--- src/rtl/mem_port_arbiter.sv ---
// Two-requester arbiter for the shared single-port memory. The CPU datapath
// normally wins; the debug reader is guaranteed a slot after STARVE_MAX
// consecutive CPU grants made while it was waiting. One transaction is in
// flight at a time: IDLE -> ISSUE -> (WAIT x RD_LAT for reads) -> IDLE.
module mem_port_arbiter #(
  parameter int unsigned ADDR_W     = 6,
  parameter int unsigned DATA_W     = 16,
  parameter int unsigned RD_LAT     = 1,
  parameter int unsigned STARVE_MAX = 8
) (
  input  logic              clock,
  input  logic              reset_n,
  // CPU datapath port
  input  logic              cpu_req,
  input  logic              cpu_we,
  input  logic [ADDR_W-1:0] cpu_addr,
  input  logic [DATA_W-1:0] cpu_wdata,
  output logic              cpu_gnt,
  output logic              cpu_rvalid,
  output logic [DATA_W-1:0] cpu_rdata,
  // Debug reader port (read-only)
  input  logic              dbg_req,
  input  logic [ADDR_W-1:0] dbg_addr,
  output logic              dbg_gnt,
  output logic              dbg_rvalid,
  output logic [DATA_W-1:0] dbg_rdata,
  // Memory side
  output logic [ADDR_W-1:0] mem_addr,
  output logic              mem_re,
  output logic              mem_we,
  output logic [DATA_W-1:0] mem_wdata,
  input  logic [DATA_W-1:0] mem_rdata,
  output logic              busy
);

  localparam int unsigned WaitW   = (RD_LAT > 1) ? $clog2(RD_LAT) : 1;
  localparam int unsigned StarveW = $clog2(STARVE_MAX + 1);

  typedef enum logic [1:0] {StIdle, StIssue, StWait} state_e;

  state_e              state_q,      state_d;
  logic                owner_q,      owner_d;      // 0 = CPU, 1 = debug
  logic                we_q,         we_d;
  logic [WaitW-1:0]    wait_cnt_q,   wait_cnt_d;
  logic [StarveW-1:0]  starve_cnt_q, starve_cnt_d;
  logic [ADDR_W-1:0]   mem_addr_q,   mem_addr_d;
  logic [DATA_W-1:0]   mem_wdata_q,  mem_wdata_d;
  logic                mem_re_q,     mem_re_d;
  logic                mem_we_q,     mem_we_d;
  logic                cpu_gnt_q,    cpu_gnt_d;
  logic                dbg_gnt_q,    dbg_gnt_d;
  logic                cpu_rvalid_q, cpu_rvalid_d;
  logic                dbg_rvalid_q, dbg_rvalid_d;
  logic [DATA_W-1:0]   cpu_rdata_q,  cpu_rdata_d;
  logic [DATA_W-1:0]   dbg_rdata_q,  dbg_rdata_d;

  logic dbg_wins;
  logic starved;

  assign starved  = (starve_cnt_q == StarveW'(STARVE_MAX));
  assign dbg_wins = dbg_req && (!cpu_req || starved);

  // Next-state, arbitration and strobe sequencing; all outputs are registered.
  always_comb begin
    state_d      = state_q;
    owner_d      = owner_q;
    we_d         = we_q;
    wait_cnt_d   = wait_cnt_q;
    starve_cnt_d = starve_cnt_q;
    mem_addr_d   = mem_addr_q;
    mem_wdata_d  = mem_wdata_q;
    cpu_rdata_d  = cpu_rdata_q;
    dbg_rdata_d  = dbg_rdata_q;
    // Strobes and pulses default low so they last exactly one cycle.
    mem_re_d     = 1'b0;
    mem_we_d     = 1'b0;
    cpu_gnt_d    = 1'b0;
    dbg_gnt_d    = 1'b0;
    cpu_rvalid_d = 1'b0;
    dbg_rvalid_d = 1'b0;

    // No pending debug request means nobody is being starved.
    if (!dbg_req) begin
      starve_cnt_d = '0;
    end

    case (state_q)
      StIdle: begin
        if (cpu_req || dbg_req) begin
          state_d = StIssue;
          if (dbg_wins) begin
            owner_d      = 1'b1;
            we_d         = 1'b0;
            mem_addr_d   = dbg_addr;
            mem_re_d     = 1'b1;
            dbg_gnt_d    = 1'b1;
            starve_cnt_d = '0;
          end else begin
            owner_d     = 1'b0;
            we_d        = cpu_we;
            mem_addr_d  = cpu_addr;
            mem_wdata_d = cpu_wdata;
            mem_re_d    = !cpu_we;
            mem_we_d    = cpu_we;
            cpu_gnt_d   = 1'b1;
            if (dbg_req && !starved) begin
              starve_cnt_d = starve_cnt_q + 1'b1;
            end
          end
        end
      end

      StIssue: begin
        wait_cnt_d = '0;
        state_d    = we_q ? StIdle : StWait;
      end

      StWait: begin
        if (wait_cnt_q == WaitW'(RD_LAT - 1)) begin
          state_d = StIdle;
          if (owner_q) begin
            dbg_rdata_d  = mem_rdata;
            dbg_rvalid_d = 1'b1;
          end else begin
            cpu_rdata_d  = mem_rdata;
            cpu_rvalid_d = 1'b1;
          end
        end else begin
          wait_cnt_d = wait_cnt_q + 1'b1;
        end
      end

      default: state_d = StIdle;
    endcase
  end

  // State and output registers; reset aborts any transaction in flight.
  always_ff @(posedge clock or negedge reset_n) begin
    if (!reset_n) begin
      state_q      <= StIdle;
      owner_q      <= 1'b0;
      we_q         <= 1'b0;
      wait_cnt_q   <= '0;
      starve_cnt_q <= '0;
      mem_addr_q   <= '0;
      mem_wdata_q  <= '0;
      mem_re_q     <= 1'b0;
      mem_we_q     <= 1'b0;
      cpu_gnt_q    <= 1'b0;
      dbg_gnt_q    <= 1'b0;
      cpu_rvalid_q <= 1'b0;
      dbg_rvalid_q <= 1'b0;
      cpu_rdata_q  <= '0;
      dbg_rdata_q  <= '0;
    end else begin
      state_q      <= state_d;
      owner_q      <= owner_d;
      we_q         <= we_d;
      wait_cnt_q   <= wait_cnt_d;
      starve_cnt_q <= starve_cnt_d;
      mem_addr_q   <= mem_addr_d;
      mem_wdata_q  <= mem_wdata_d;
      mem_re_q     <= mem_re_d;
      mem_we_q     <= mem_we_d;
      cpu_gnt_q    <= cpu_gnt_d;
      dbg_gnt_q    <= dbg_gnt_d;
      cpu_rvalid_q <= cpu_rvalid_d;
      dbg_rvalid_q <= dbg_rvalid_d;
      cpu_rdata_q  <= cpu_rdata_d;
      dbg_rdata_q  <= dbg_rdata_d;
    end
  end

  assign cpu_gnt    = cpu_gnt_q;
  assign cpu_rvalid = cpu_rvalid_q;
  assign cpu_rdata  = cpu_rdata_q;
  assign dbg_gnt    = dbg_gnt_q;
  assign dbg_rvalid = dbg_rvalid_q;
  assign dbg_rdata  = dbg_rdata_q;
  assign mem_addr   = mem_addr_q;
  assign mem_re     = mem_re_q;
  assign mem_we     = mem_we_q;
  assign mem_wdata  = mem_wdata_q;
  assign busy       = (state_q != StIdle);

endmodule

--- config.mk ---
export PLATFORM = ihp-sg13g2
export DESIGN_NAME = mem_port_arbiter
export DESIGN_NICKNAME = d
export VERILOG_FILES = /design/src/rtl/mem_port_arbiter.sv
export SDC_FILE = /design/constraint.sdc
export NUM_CORES = 1
export LEC_CHECK = 0
export BUFFER_PORTS_ARGS = -buffer_cell sg13g2_buf_1
export CAP_MARGIN = 0
export CORE_MARGIN = 30
export CORE_UTILIZATION = 49
export CTS_CLUSTER_SIZE = 5
export DETAILED_ROUTE_END_ITERATION = 6
export GPL_TIMING_DRIVEN = 0
export PLACE_DENSITY = 0.9
export SLEW_MARGIN = 30
export SYNTH_ARGS = -nofsm -noshare
export SYNTH_HDL_FRONTEND = slang
export SYNTH_SLANG_ARGS = --single-unit
--- constraint.sdc ---
create_clock -name clock -period 1.2 [get_ports clock]
set_clock_uncertainty 0.05 [all_clocks]
set_input_delay 0.24 -clock clock [delete_from_list [all_inputs] [get_ports clock]]
set_output_delay 0.24 -clock clock [all_outputs]
set_load 0.005 [all_outputs]
# Word-level counts from Yosys, hierarchy flattened
# Cells that the tools add are included.
word_totals:
  regBits: 69
  inputBits: 49
  output_inout_bits: 61
classes:
  addsub: 2
  eq_ne: 5
  mux: 30
  bitwise_logic: 3
  reduce_logical: 15
ops:
  columns: ["cell", "count"]
  rows:
  - ["4-bit 2-to-1 mux", 5]
  - ["1-bit 2-to-1 mux", 19]
  - ["3-bit AND reduction", 3]
  - ["2-bit 2-to-1 mux", 3]
  - ["6-bit 2-to-1 mux", 1]
  - ["2-bit one-hot mux with 3 select lines", 1]
  - ["4-bit by 1-bit adder with 4-bit output (second input constant)", 1]
  - ["4-bit equality test (second input constant)", 1]
  - ["2-bit inequality test (second input constant)", 2]
  - ["2-bit AND reduction", 2]
  - ["2-bit nonzero test", 2]
  - ["1-bit zero test", 3]
  - ["1-bit NOT", 3]
  - ["2-bit by 1-bit equality test with 1-bit output (second input constant)", 1]
  - ["2-bit equality test (second input constant)", 1]
  - ["1-bit logical AND", 2]
  - ["2-bit zero test", 1]
  - ["1-bit logical OR", 2]
  - ["1-bit one-hot mux with 2 select lines", 1]
  - ["1-bit adder (second input constant)", 1]

# Longest topological paths before layout
# Gate-level depths: netlist (run 1).
depth:
  ltp_word: 7
  mapped_depth: 6
  ltp_nobuf: 4

# Worst setup path before layout (run 1)
# No wires, ideal clock.
synth_path:
  path_kind: "input-to-reg"
  start: "in cpu_req"
  end: "reg mem_wdata_q[10], in the netlist mem_wdata[10]"
  t_arrival_ns: 0.939
  path_slack_ns: 0.089
  stages: 6
  path_buffers: 2
  path_cell_list: "inv_1 > a21o_1 > buf_4 > a21oi_2 > buf_8 > mux2_1"
synth_between:
  elab_chain_len: 5
synth_rtl:
  columns: ["element", "line_no", "text"]
  rows:
  - ["from (decl)", "14", "input logic cpu_req,"]
  - ["1-bit zero test", "61", "assign dbg_wins = dbg_req && (!cpu_req || starved);"]
  - ["1-bit logical OR", "61", null]
  - ["1-bit logical AND", "61", null]
  - ["1-bit NOT (no line)", null, null]
  - ["3-bit AND reduction (no line) *", null, null]
  - ["to (signal assigned)", "162", "mem_wdata_q <= mem_wdata_d;"]
  - ["to (decl)", "47", "logic [DATA_W-1:0] mem_wdata_q, mem_wdata_d;"]
# Mark *: on every way between the ends. The rest lies on a longest branch, timed or not.
# A chain may end at the register's enable or synchronous reset.

# Worst setup path in the final report (run 1)
layout_path:
  start: "reg state_q[0]"
  end: "reg starve_cnt_q[2]"
layout_between:
  elab_chain_len: 2
layout_rtl:
  columns: ["element", "line_no", "text"]
  rows:
  - ["from (decl)", "41", "state_e state_q, state_d;"]
  - ["from (signal assigned)", "140", "state_q <= StIdle;"]
  - ["from (signal assigned)", "156", "state_q <= state_d;"]
  - ["2-bit zero test", "87", "case (state_q)"]
  - ["4-bit 2-to-1 mux", "87", null]
  - ["net starve_cnt_d[2]", "45", "logic [StarveW-1:0] starve_cnt_q, starve_cnt_d;"]
  - ["to (signal assigned)", "160", "starve_cnt_q <= starve_cnt_d;"]
  - ["to (decl)", "45", null]
# The timed path passes the listed nets, and every way through them passes these cells.

==> metrics.md, run 1 <==
| Metric | Value |
|---|---|
| Avg Synthesized Cell Area | 25.7 µm² |
| Failing checks | max-fanout violations |
| Worst-Margin Slew | 0.230 ns |
| Critical path class | flop to flop |
| Clock slew at reported path FFs | roughly 0.03 ns |
| Cell row count | 26 |
| Drt wl/cell | between 30 and 40 µm |
| WHS | around 0.031 ns |
| Antenna-violating nets left | 0 |
| N_taps | 0 |
| Largest net degree at the start of global routing | 17 |
| Post-synth top area share | 67.8% |
| Crit path max fanout | 8 |
| Mux cell area share after synthesis | 17.7% |
| R2R depth | 7 |
| Leading cell types in the layout, fill and taps excluded | 132 x buf_1, 65 x dfrbpq_1, 48 x mux2_1 |
| Clock Sinks | 68 |
| Fraction of final layout cells sized beyond drive strength 1 | 10.2% |
| Post-synth cell types | 24 |
| MaxCap Viol Count | 0 |
| First-pass GRT wire length | 16.8 mm |
| Final setup violating endpoints | 0 |
| Yosys top cell by area | dfrbpq_1 |
| Cell leakage power | between 200 and 300 nW |
| CP startpoint kind | flop |
| DIE WIDTH | 160 µm |
| Outcome | finished with violations |
| Critical R2R Capture | starve_cnt_q[2] |
| Vias in the first global route | roughly 2100 |
| DRC Markers | 0 |
| Final Cycle Share | between 90 and 100% |
| CTS tree | built |
| Slew Limit Headroom | 90.8% |
| Final Critical Period | roughly 1.1 ns |
| Final Hold Viols | 0 |
| Final slew viol count | 0 |
| Max-fanout violation count | 1 |
| Worst-case clock buffer depth | 2 |
| RSZ-0062 raised after global routing | no |
| CP endpoint kind | flop |
| Min-Delay Endpoint | mem_addr[2] |
| Mapped Cells | 191 |
| Main synth FF type | dfrbpq_1 |
| I/O pins | between 100 and 150 |
| Routed vias | 2002 |
| Placer Congestion | roughly 0.58 |
| Drt first pass iters | 4 |
| Root Driver | buf_4 |
| Largest family of logic cells by synthesized area | multiplexers |
| Die footprint | ~26000 µm² |
| Worst R2R Start | state_q[0] |
| WHS Path Cells | 3 |
| Complex-gate fraction of the synthesized area | 5.75% |
| Max Fclk | slightly below 0.9 GHz |
| Initial antenna violation count | 0 |
| DP HPWL | just over 9 mm |
| WL final | 11.6 mm |
| Most common cell after layout, fill and taps aside | buf_1 |
| CTS buffer count | 17 |
| Vias/cell | about 5.7 |
| Peak VDD IR | roughly 8200 µV |
| Clock Latency Late Sink | between 0.3 and 0.4 ns |
| H-tree levels | 4 |
| Core utilization of the finished layout | between 60% and 70% |
| WP data arrival | about 1.3 ns |
| Cell Pwr Density | ~1300 nW/µm² |
| GRT Total Usage | between 6 and 7% |
| Cell Area, Synth | between 4000 and 5000 µm² |
| Synth area leaders | dfrbpq_1 68%, mux2_1 18%, o21ai_1 3.3%, and3_1 1.6%, a22oi_1 1.3% |
| XOR/XNOR share of the synthesized area | less than 1% |
| Setup slack, reg-to-reg | 0.06 ns |
| Post-synthesis sequential area ratio | about two thirds |
| Critical path required time | between 1 and 1.5 ns |
| Hold_sp | cpu_addr[2] |
| Remaining Overflow, GRT | 0 |
| Worst min path class | input port to flop |
| Synthesized net count | 240 |
| 1st-iter DRT viols | 143 |
| Ys Warns | 1 |
| Post-synthesis simple-gate area fraction | about 5.3% |
| Die height | 160 µm |
| CORE AREA | approximately 9800 µm² |
| FF+latch count, synth | slightly below 70 |
| Buffers on Ports | ~110 |
| Initial core utilization | approximately 50% |
| Diode count | 0 |
| Area Overhead vs Synth | 30.1% |
| Fin nets | roughly 390 |
-- critical path, cell delays in order, from the launching register on --
cell      delay, ns
dfrbpq_2       0.20
nor2_2         0.08
buf_1          0.10
buf_1          0.10
buf_1          0.18
nand3_1        0.13
xor2_1         0.11
nor2_1         0.05
-- flip-flops by register name (all words and copies together) (netlist names) --
register,count
cpu_rdata,16
dbg_rdata,16
mem_wdata,16
mem_addr,6
starve_cnt_q,4
state_q,2
cpu_gnt,1
cpu_rvalid,1
dbg_gnt,1
dbg_rvalid,1
mem_re,1
mem_we,1
owner_q,1
we_q,1
-- how the worst max path moves through the flow --
stage	start	end	slack (ns)
global route	state_q[0]	busy	0.0004
finish	state_q[0]	starve_cnt_q[2]	0.06
floorplan	cpu_req	mem_wdata[10]	0.09
global placement	reset_n	mem_addr[4]	-0.85
CTS	starve_cnt_q[0]	mem_wdata[9]	0.005
detailed placement	cpu_req	mem_wdata[5]	-0.44
-- cell usage after synthesis, drive strengths merged (2+ instances only) --
master,count
o21ai,18
nor2b,3
a22oi,6
and3,6
inv,7
nor2,6
nand2,6
a21oi,4
xor2,2
mux2,48
buf,10
nand4,2
dfrbpq,68
-- area by class of cell --
cell class              instances  area, µm²
fillers                       442       3420
flip-flops and latches         68       3340
multi-input cells             106       1450
repair buffers                133       1010
clock buffers                  17        392
plain buffers                  10        109
clock inverters                12       65.3
inverters                       7       39.9
-- layer usage --
layer	wire length (µm)	GRT usage (%)	up-vias
Metal1	-	-	1045
Metal2	5910	14.9	916
Metal3	5550	10.3	41
Metal4	163	0	0
Metal5	0	0	-
-- repair_timing --
action | in CTS | in global routing
gates resized for setup | 8 | 8
endpoints found under the setup margin | 32 | 32
setup buffers | 3 | 0
hold buffers | 0 | 0
pin swaps | 1 | 1
-- where the power goes --
part	switching (mW)	total (mW)	internal, mW
Sequential	0.340	4.83	4.49
Clock	0.645	1.68	1.03
Combinational	0.921	2.07	1.15
Total	1.91	8.58	6.67
-- stage by stage --
stage               setup slack (ns)  area, µm²  power, mW  TNS (ns)  std cells
floorplan                     0.0889       4920       5.84         0        191
global placement              -0.846       5710       6.71    -57.36        300
detailed placement            -0.444       5860       6.86     -7.00        321
CTS                          0.00534       6360       8.61         0        353
global route                0.000402       6390       8.97         0        353
finish                        0.0632       6390       8.58         0        353
-- cells by family (layout without fill, tap and decap cells) --
logic type,count (synthesis),in the layout
compound gates,29,29
xor+xnor,2,2
buf+inv,17,179
flops,68,68
mux,48,48
simple gates,27,27
No activity file was read; power rests on OpenSTA's default activity.
==> inputs of run 2 (changes only) <==
--- a/config.mk
+++ b/config.mk
@@ -13,7 +13,9 @@
 export DETAILED_ROUTE_END_ITERATION = 6
 export GPL_TIMING_DRIVEN = 0
 export PLACE_DENSITY = 0.9
+export SETUP_SLACK_MARGIN = 0.3
 export SLEW_MARGIN = 30
 export SYNTH_ARGS = -nofsm -noshare
 export SYNTH_HDL_FRONTEND = slang
 export SYNTH_SLANG_ARGS = --single-unit
+export TNS_END_PERCENT = 10
==> run 2 against run 1 <==
- the flow still finishes with violations (max-fanout violations)
- flip-flop and latch count is the same
- sequential power grew 5.6%
- via count grew 7.7%
- non-clock buffer count grew 12
- setup slack lost 0.028 ns
- critical path depth grew 2
- largest cell class unchanged
- highest routed layer is now Metal5
==> metrics.md, run 2 (same netlist as run 1, synthesis figures left out) <==
| Metric | Value |
|---|---|
| Outcome | finished with violations |
| Failing checks | max-fanout violations |
| Most common cell after layout, fill and taps aside | buf_1 |
| Initial antenna violation count | 0 |
| GRT Total Usage | under 10% |
| Placed Area | around 6000 µm² |
| Worst-Margin Slew | roughly 0.25 ns |
| Final Hold Viols | 0 |
| Diode count | 0 |
| Fin nets | ~400 |
| Final Cycle Share | about 97% |
| Die footprint | roughly 26000 µm² |
| Root Driver | buf_4 |
| Clock Latency Late Sink | approximately 0.33 ns |
| Design Area, Final | 7370 µm² |
| WL Metal2 | around 7.2 mm |
| Placed cells | between 300 and 400 |
| Placer Congestion | roughly 0.57 |
| DP HPWL | between 9 and 10 mm |
| Max Fclk | between 0.8 and 0.9 GHz |
| Max-fanout violation count | 1 |
| N_taps | 0 |
| Metal3 WL | just under 6 mm |
| DIE WIDTH | roughly 160 µm |
| Remaining Overflow, GRT | 0 |
| Top routing layer in use | Metal5 |
| Routed vias | ~2200 |
| WL final | between 10 and 15 mm |
| WP data arrival | roughly 1.3 ns |
| Routed wl Metal4 | ~260 µm |
| Worst min path class | input port to flop |
| Clock slew at reported path FFs | roughly 0.030 ns |
| Setup slack, reg-to-reg | 0.04 ns |
| CORE AREA | roughly 10000 µm² |
| Worst R2R Start | state_q[0] |
| MaxCap Viol Count | 0 |
| Worst-case clock buffer depth | 2 |
| First-pass GRT wire length | 17.1 mm |
| H-tree levels | 4 |
| Leading cell types in the layout, fill and taps excluded | 76 x buf_1, 55 x buf_8, 48 x mux2_1 |
| Vias in the first global route | between 2000 and 2500 |
| Cell leakage power | 236 nW |
| Final slew viol count | 0 |
| 1st-iter DRT viols | 172 |
| Hold buffers post-CTS | 0 |
| Clock Sinks | 68 |
| Antenna-violating nets left | 0 |
| Die height | around 160 µm |
| Vias/cell | between 5 and 6 |
| Drt first pass iters | 6 |
| CTS tree | built |
| Largest net degree at the start of global routing | 17 |
| Fraction of final layout cells sized beyond drive strength 1 | about two fifths |
| Core utilization of the finished layout | between 70% and 80% |
| Crit path max fanout | 8 |
| Slew Limit Headroom | ~90% |
| I/O pins | 110 |
| Finished Layout Cells | about 370 |
| Power Total | between 10 and 15 mW |
| Initial core utilization | between 50% and 60% |
| DRC Markers | 0 |
| Cell Pwr Density | 1390 nW/µm² |
| WHS | around 0.038 ns |
| CP startpoint kind | flop |
| Fillers | 358 |
| Cell row count | 26 |
| Peak VDD IR | between 10000 and 15000 µV |
| Hold_sp | cpu_addr[0] |
| Critical path required time | 1.36 ns |
| CP Launch Point | state_q[0] |
| Final Critical Period | around 1.2 ns |
| CTS buffer count | 17 |
| RSZ-0062 raised after global routing | yes |
| Critical path class | flop to flop |
| Final setup violating endpoints | 0 |
| Buffers on Ports | 109 |
| Drt wl/cell | between 30 and 40 µm |
| Area Overhead vs Synth | 50.0% |
| CP endpoint kind | flop |
==> run 2: metal layers <==
metal / track usage [%] / vias up
Metal5: 0 / -
Metal2: 15.0 / 1042
Metal4: 0 / 2
Metal1: - / 1070
Metal3: 10.4 / 42
==> run 2: path summary, 6_finish.rpt <==
path                                 end  cells past startpoint
setup / recovery            mem_wdata[8]                      9
hold reg to reg               state_q[1]                      1
min in group asynchronous  dbg_rdata[11]                      2
setup reg to reg            mem_wdata[8]                      9
hold / removal               mem_addr[0]                      3
max in group asynchronous  dbg_rdata[13]                      4
==> run 2: final cells by class <==
class	count	area, µm²	share of cell area, %
timing repair buffer	145	1800	24.5
clock inverter	12	65.3	0.886
multi-input combinational	106	1450	19.7
sequential	68	3400	46.1
clock buffer	17	392	5.32
inverter	7	45.4	0.615
buffer	10	218	2.95
==> run 2: where the power goes <==
group          total (mW)  internal (mW)  switching (mW)
registers            5.10           4.60           0.503
logic                3.41           2.33            1.08
clock network        1.70           1.03           0.665
==> run 2: critical path: stages, from the launching register on <==
cell and delay (ns):
dfrbpq_2 0.19, nor2_2 0.08, buf_1 0.08, o21ai_1 0.05, buf_2 0.09, buf_8 0.07
a21oi_2 0.09, buf_8 0.10, buf_16 0.07, mux2_1 0.16
==> run 2: timing repair <==
item                                   CTS  global route
setup buffers                           12             4
setup endpoints to repair              105           134
endpoints found under the hold margin    0             0
pin swaps                                2            10
resized for setup                       22           149
==> run 2: per-stage QoR <==
stage | TNS, ns | setup WS (ns)
6_report | 0 | 0.0356
3_3_place_gp | -58.33 | -0.862
3_5_place_dp | -5.81 | -0.432
4_1_cts | 0 | 0.0860
5_1_grt | -0.0673 | -0.0177
2_1_floorplan | 0 | 0.101
==> inputs of run 3 (changes only) <==
--- a/config.mk
+++ b/config.mk
@@ -11,7 +11,6 @@
 export CORE_UTILIZATION = 49
 export CTS_CLUSTER_SIZE = 5
 export DETAILED_ROUTE_END_ITERATION = 6
-export GPL_TIMING_DRIVEN = 0
 export PLACE_DENSITY = 0.9
 export SETUP_SLACK_MARGIN = 0.3
 export SLEW_MARGIN = 30
==> run 3 against run 2 <==
- the run still ends with max-fanout violations unresolved
- first-iteration DRC count is 51% lower
- setup slack better by 0.086 ns
- hold slack worse by 0.0013 ns
- power is 15% lower
- combinational power is 35% lower
- critical path depth is 5 lower
- critical endpoint is now busy
- largest cell class unchanged
- largest power group unchanged
==> metrics.md, run 3 (same netlist as run 1, synthesis figures left out) <==
| Metric | Value |
|---|---|
| Outcome | finished with violations |
| Failing checks | max-fanout violations |
| Buffers on Ports | approximately 110 |
| Cell Pwr Density | ~1300 nW/µm² |
| WP data arrival | ~0.79 ns |
| Worst-case clock buffer depth | 2 |
| First-pass GRT wire length | 16.1 mm |
| I/O pins | between 100 and 150 |
| Worst R2R Start | state_q[1] |
| CP bufs+invs | 3 |
| Slew Limit Headroom | between 90% and 100% |
| Max-fanout violation count | 1 |
| Remaining Overflow, GRT | 0 |
| Reg power frac | between 50% and 60% |
| CP Launch Point | state_q[1] |
| Die height | 160 µm |
| Placed Area | just under 6000 µm² |
| Crit-path leading delay family | flip-flops |
| H-tree levels | 4 |
| Setup slack, reg-to-reg | about 0.15 ns |
| Worst min path class | input port to flop |
| Clock share of power | a little under a fifth |
| CTS buffer count | 17 |
| Final Hold Viols | 0 |
| Worst setup path endpoint | busy |
| CP endpoint kind | output port |
| CORE AREA | about 9800 µm² |
| Critical path required time | 0.91 ns |
| Final setup violating endpoints | 0 |
| Hold buffers post-CTS | 0 |
| Fin nets | 395 |
| N_taps | 0 |
| Area Overhead vs Synth | 32.5% |
| Most used cell, CP | buf_8 |
| Vias in the first global route | 2161 |
| Clock Latency Late Sink | 0.32 ns |
| Core utilization of the finished layout | between 60% and 70% |
| Sw power | roughly 1.9 mW |
| CTS tree | built |
| Final Cycle Share | between 80% and 90% |
| CP max stage delay | ~0.19 ns |
| Vias/cell | between 5 and 6 |
| Largest net degree at the start of global routing | 17 |
| Most common cell after layout, fill and taps aside | buf_1 |
| Drt wl/cell | approximately 32 µm |
| Final Critical Period | about 1.1 ns |
| DRC Markers | 0 |
| WL final | 11.3 mm |
| Peak VDD IR | ~12000 µV |
| Initial antenna violation count | 0 |
| Worst-Margin Slew | between 0.2 and 0.25 ns |
| Antenna-violating nets left | 0 |
| MaxCap Viol Count | 0 |
| Fraction of final layout cells sized beyond drive strength 1 | around 13% |
| R2R depth | 6 |
| Logic pwr share | between 20% and 30% |
| 1st-iter DRT viols | 84 |
| RSZ-0062 raised after global routing | yes |
| Diode count | 0 |
| GRT Total Usage | roughly 5.9% |
| Placer Congestion | ~0.57 |
| TNS Setup | 0 ns |
| Initial core utilization | 50.1% |
| Crit-path slowest cell | dfrbpq_2 |
| Cell row count | 26 |
| Hold_sp | cpu_addr[1] |
| Internal power | about 6.8 mW |
| Critical R2R Capture | mem_wdata[14] |
| Routed vias | between 1500 and 2000 |
| Root Driver | buf_4 |
| Die footprint | around 26000 µm² |
| DIE WIDTH | between 150 and 200 µm |
| Clock slew at reported path FFs | 0.03 ns |
| Design Area, Final | roughly 6500 µm² |
| CP startpoint kind | flop |
| Leading cell types in the layout, fill and taps excluded | 125 x buf_1, 65 x dfrbpq_1, 48 x mux2_1 |
| Switching Fraction | a little over a fifth |
| Cell leakage power | approximately 260 nW |
| Clock Sinks | just under 70 |
| Critical path class | flop to output port |
| Max Fclk | 0.927 GHz |
| Crit path max fanout | 3 |
| Crit path cell chain | nor2_2 -> buf_8 -> inv_8 -> buf_8 |
| Final slew viol count | 0 |
| Number of cells on the critical path | 4 |
| Drt first pass iters | 4 |
| DP HPWL | 9.30 mm |
[run 3: power by group through the flow]
stage               registers (mW)  logic, mW  clock network (mW)
floorplan                     4.81       1.03                   0
global placement              4.82       1.95                   0
detailed placement            4.85       2.03                   0
CTS                           4.84       2.22                1.68
global route                  4.91       2.41                1.77
finish                        4.83       2.21                1.65
[run 3: metrics by stage]
stage	power [mW]	instances	hold slack, ns	setup WS [ns]
3_5_place_dp	6.88	323	0.207	0.0518
4_1_cts	8.74	355	0.0257	0.113
5_1_grt	9.09	356	0.0199	0.0742
6_report	8.69	356	0.0367	0.122
2_1_floorplan	5.85	191	0.180	0.101
3_3_place_gp	6.77	323	0.196	0.0720
[run 3: how the worst min path moves through the flow]
| stage | end | slack [ns] | depth (start not counted) |
|---|---|---|---|
| floorplan | state_q[1] | 0.18 | 1 |
| global placement | state_q[1] | 0.20 | 1 |
| detailed placement | state_q[1] | 0.21 | 1 |
| CTS | mem_addr[5] | 0.03 | 3 |
| global route | mem_addr[0] | 0.02 | 3 |
| finish | mem_addr[1] | 0.04 | 3 |
[run 3: area by class of cell]
type | instances | area, µm²
clock buffers | 17 | 392
clock inverters | 12 | 65.3
fillers | 436 | 3300
inverters | 7 | 52.6
multi-input cells | 106 | 1450
flip-flops and latches | 68 | 3340
repair buffers | 146 | 1220
[run 3: worst reg2reg max path, stage delays in order (launching register included)]
cell and delay [ns]:
dfrbpq_2 0.19, nor2_2 0.09, buf_1 0.09, o21ai_1 0.08
a21oi_2 0.14, buf_2 0.14, mux2_1 0.17
[run 3: what timing repair did]
action,in CTS,in global routing
setup buffers,3,1
hold endpoints to repair,0,0
endpoints found under the setup margin,105,125
resized for setup,19,5
pin swaps,1,0
[run 3: layer usage]
layer | vias to the layer above | global-route usage, % | wire length, µm
Metal5 | - | 0 | 0
Metal4 | 0 | 0 | 31
Metal3 | 17 | 10.3 | 5480
Metal2 | 922 | 13.7 | 5790
Metal1 | 1053 | - | -
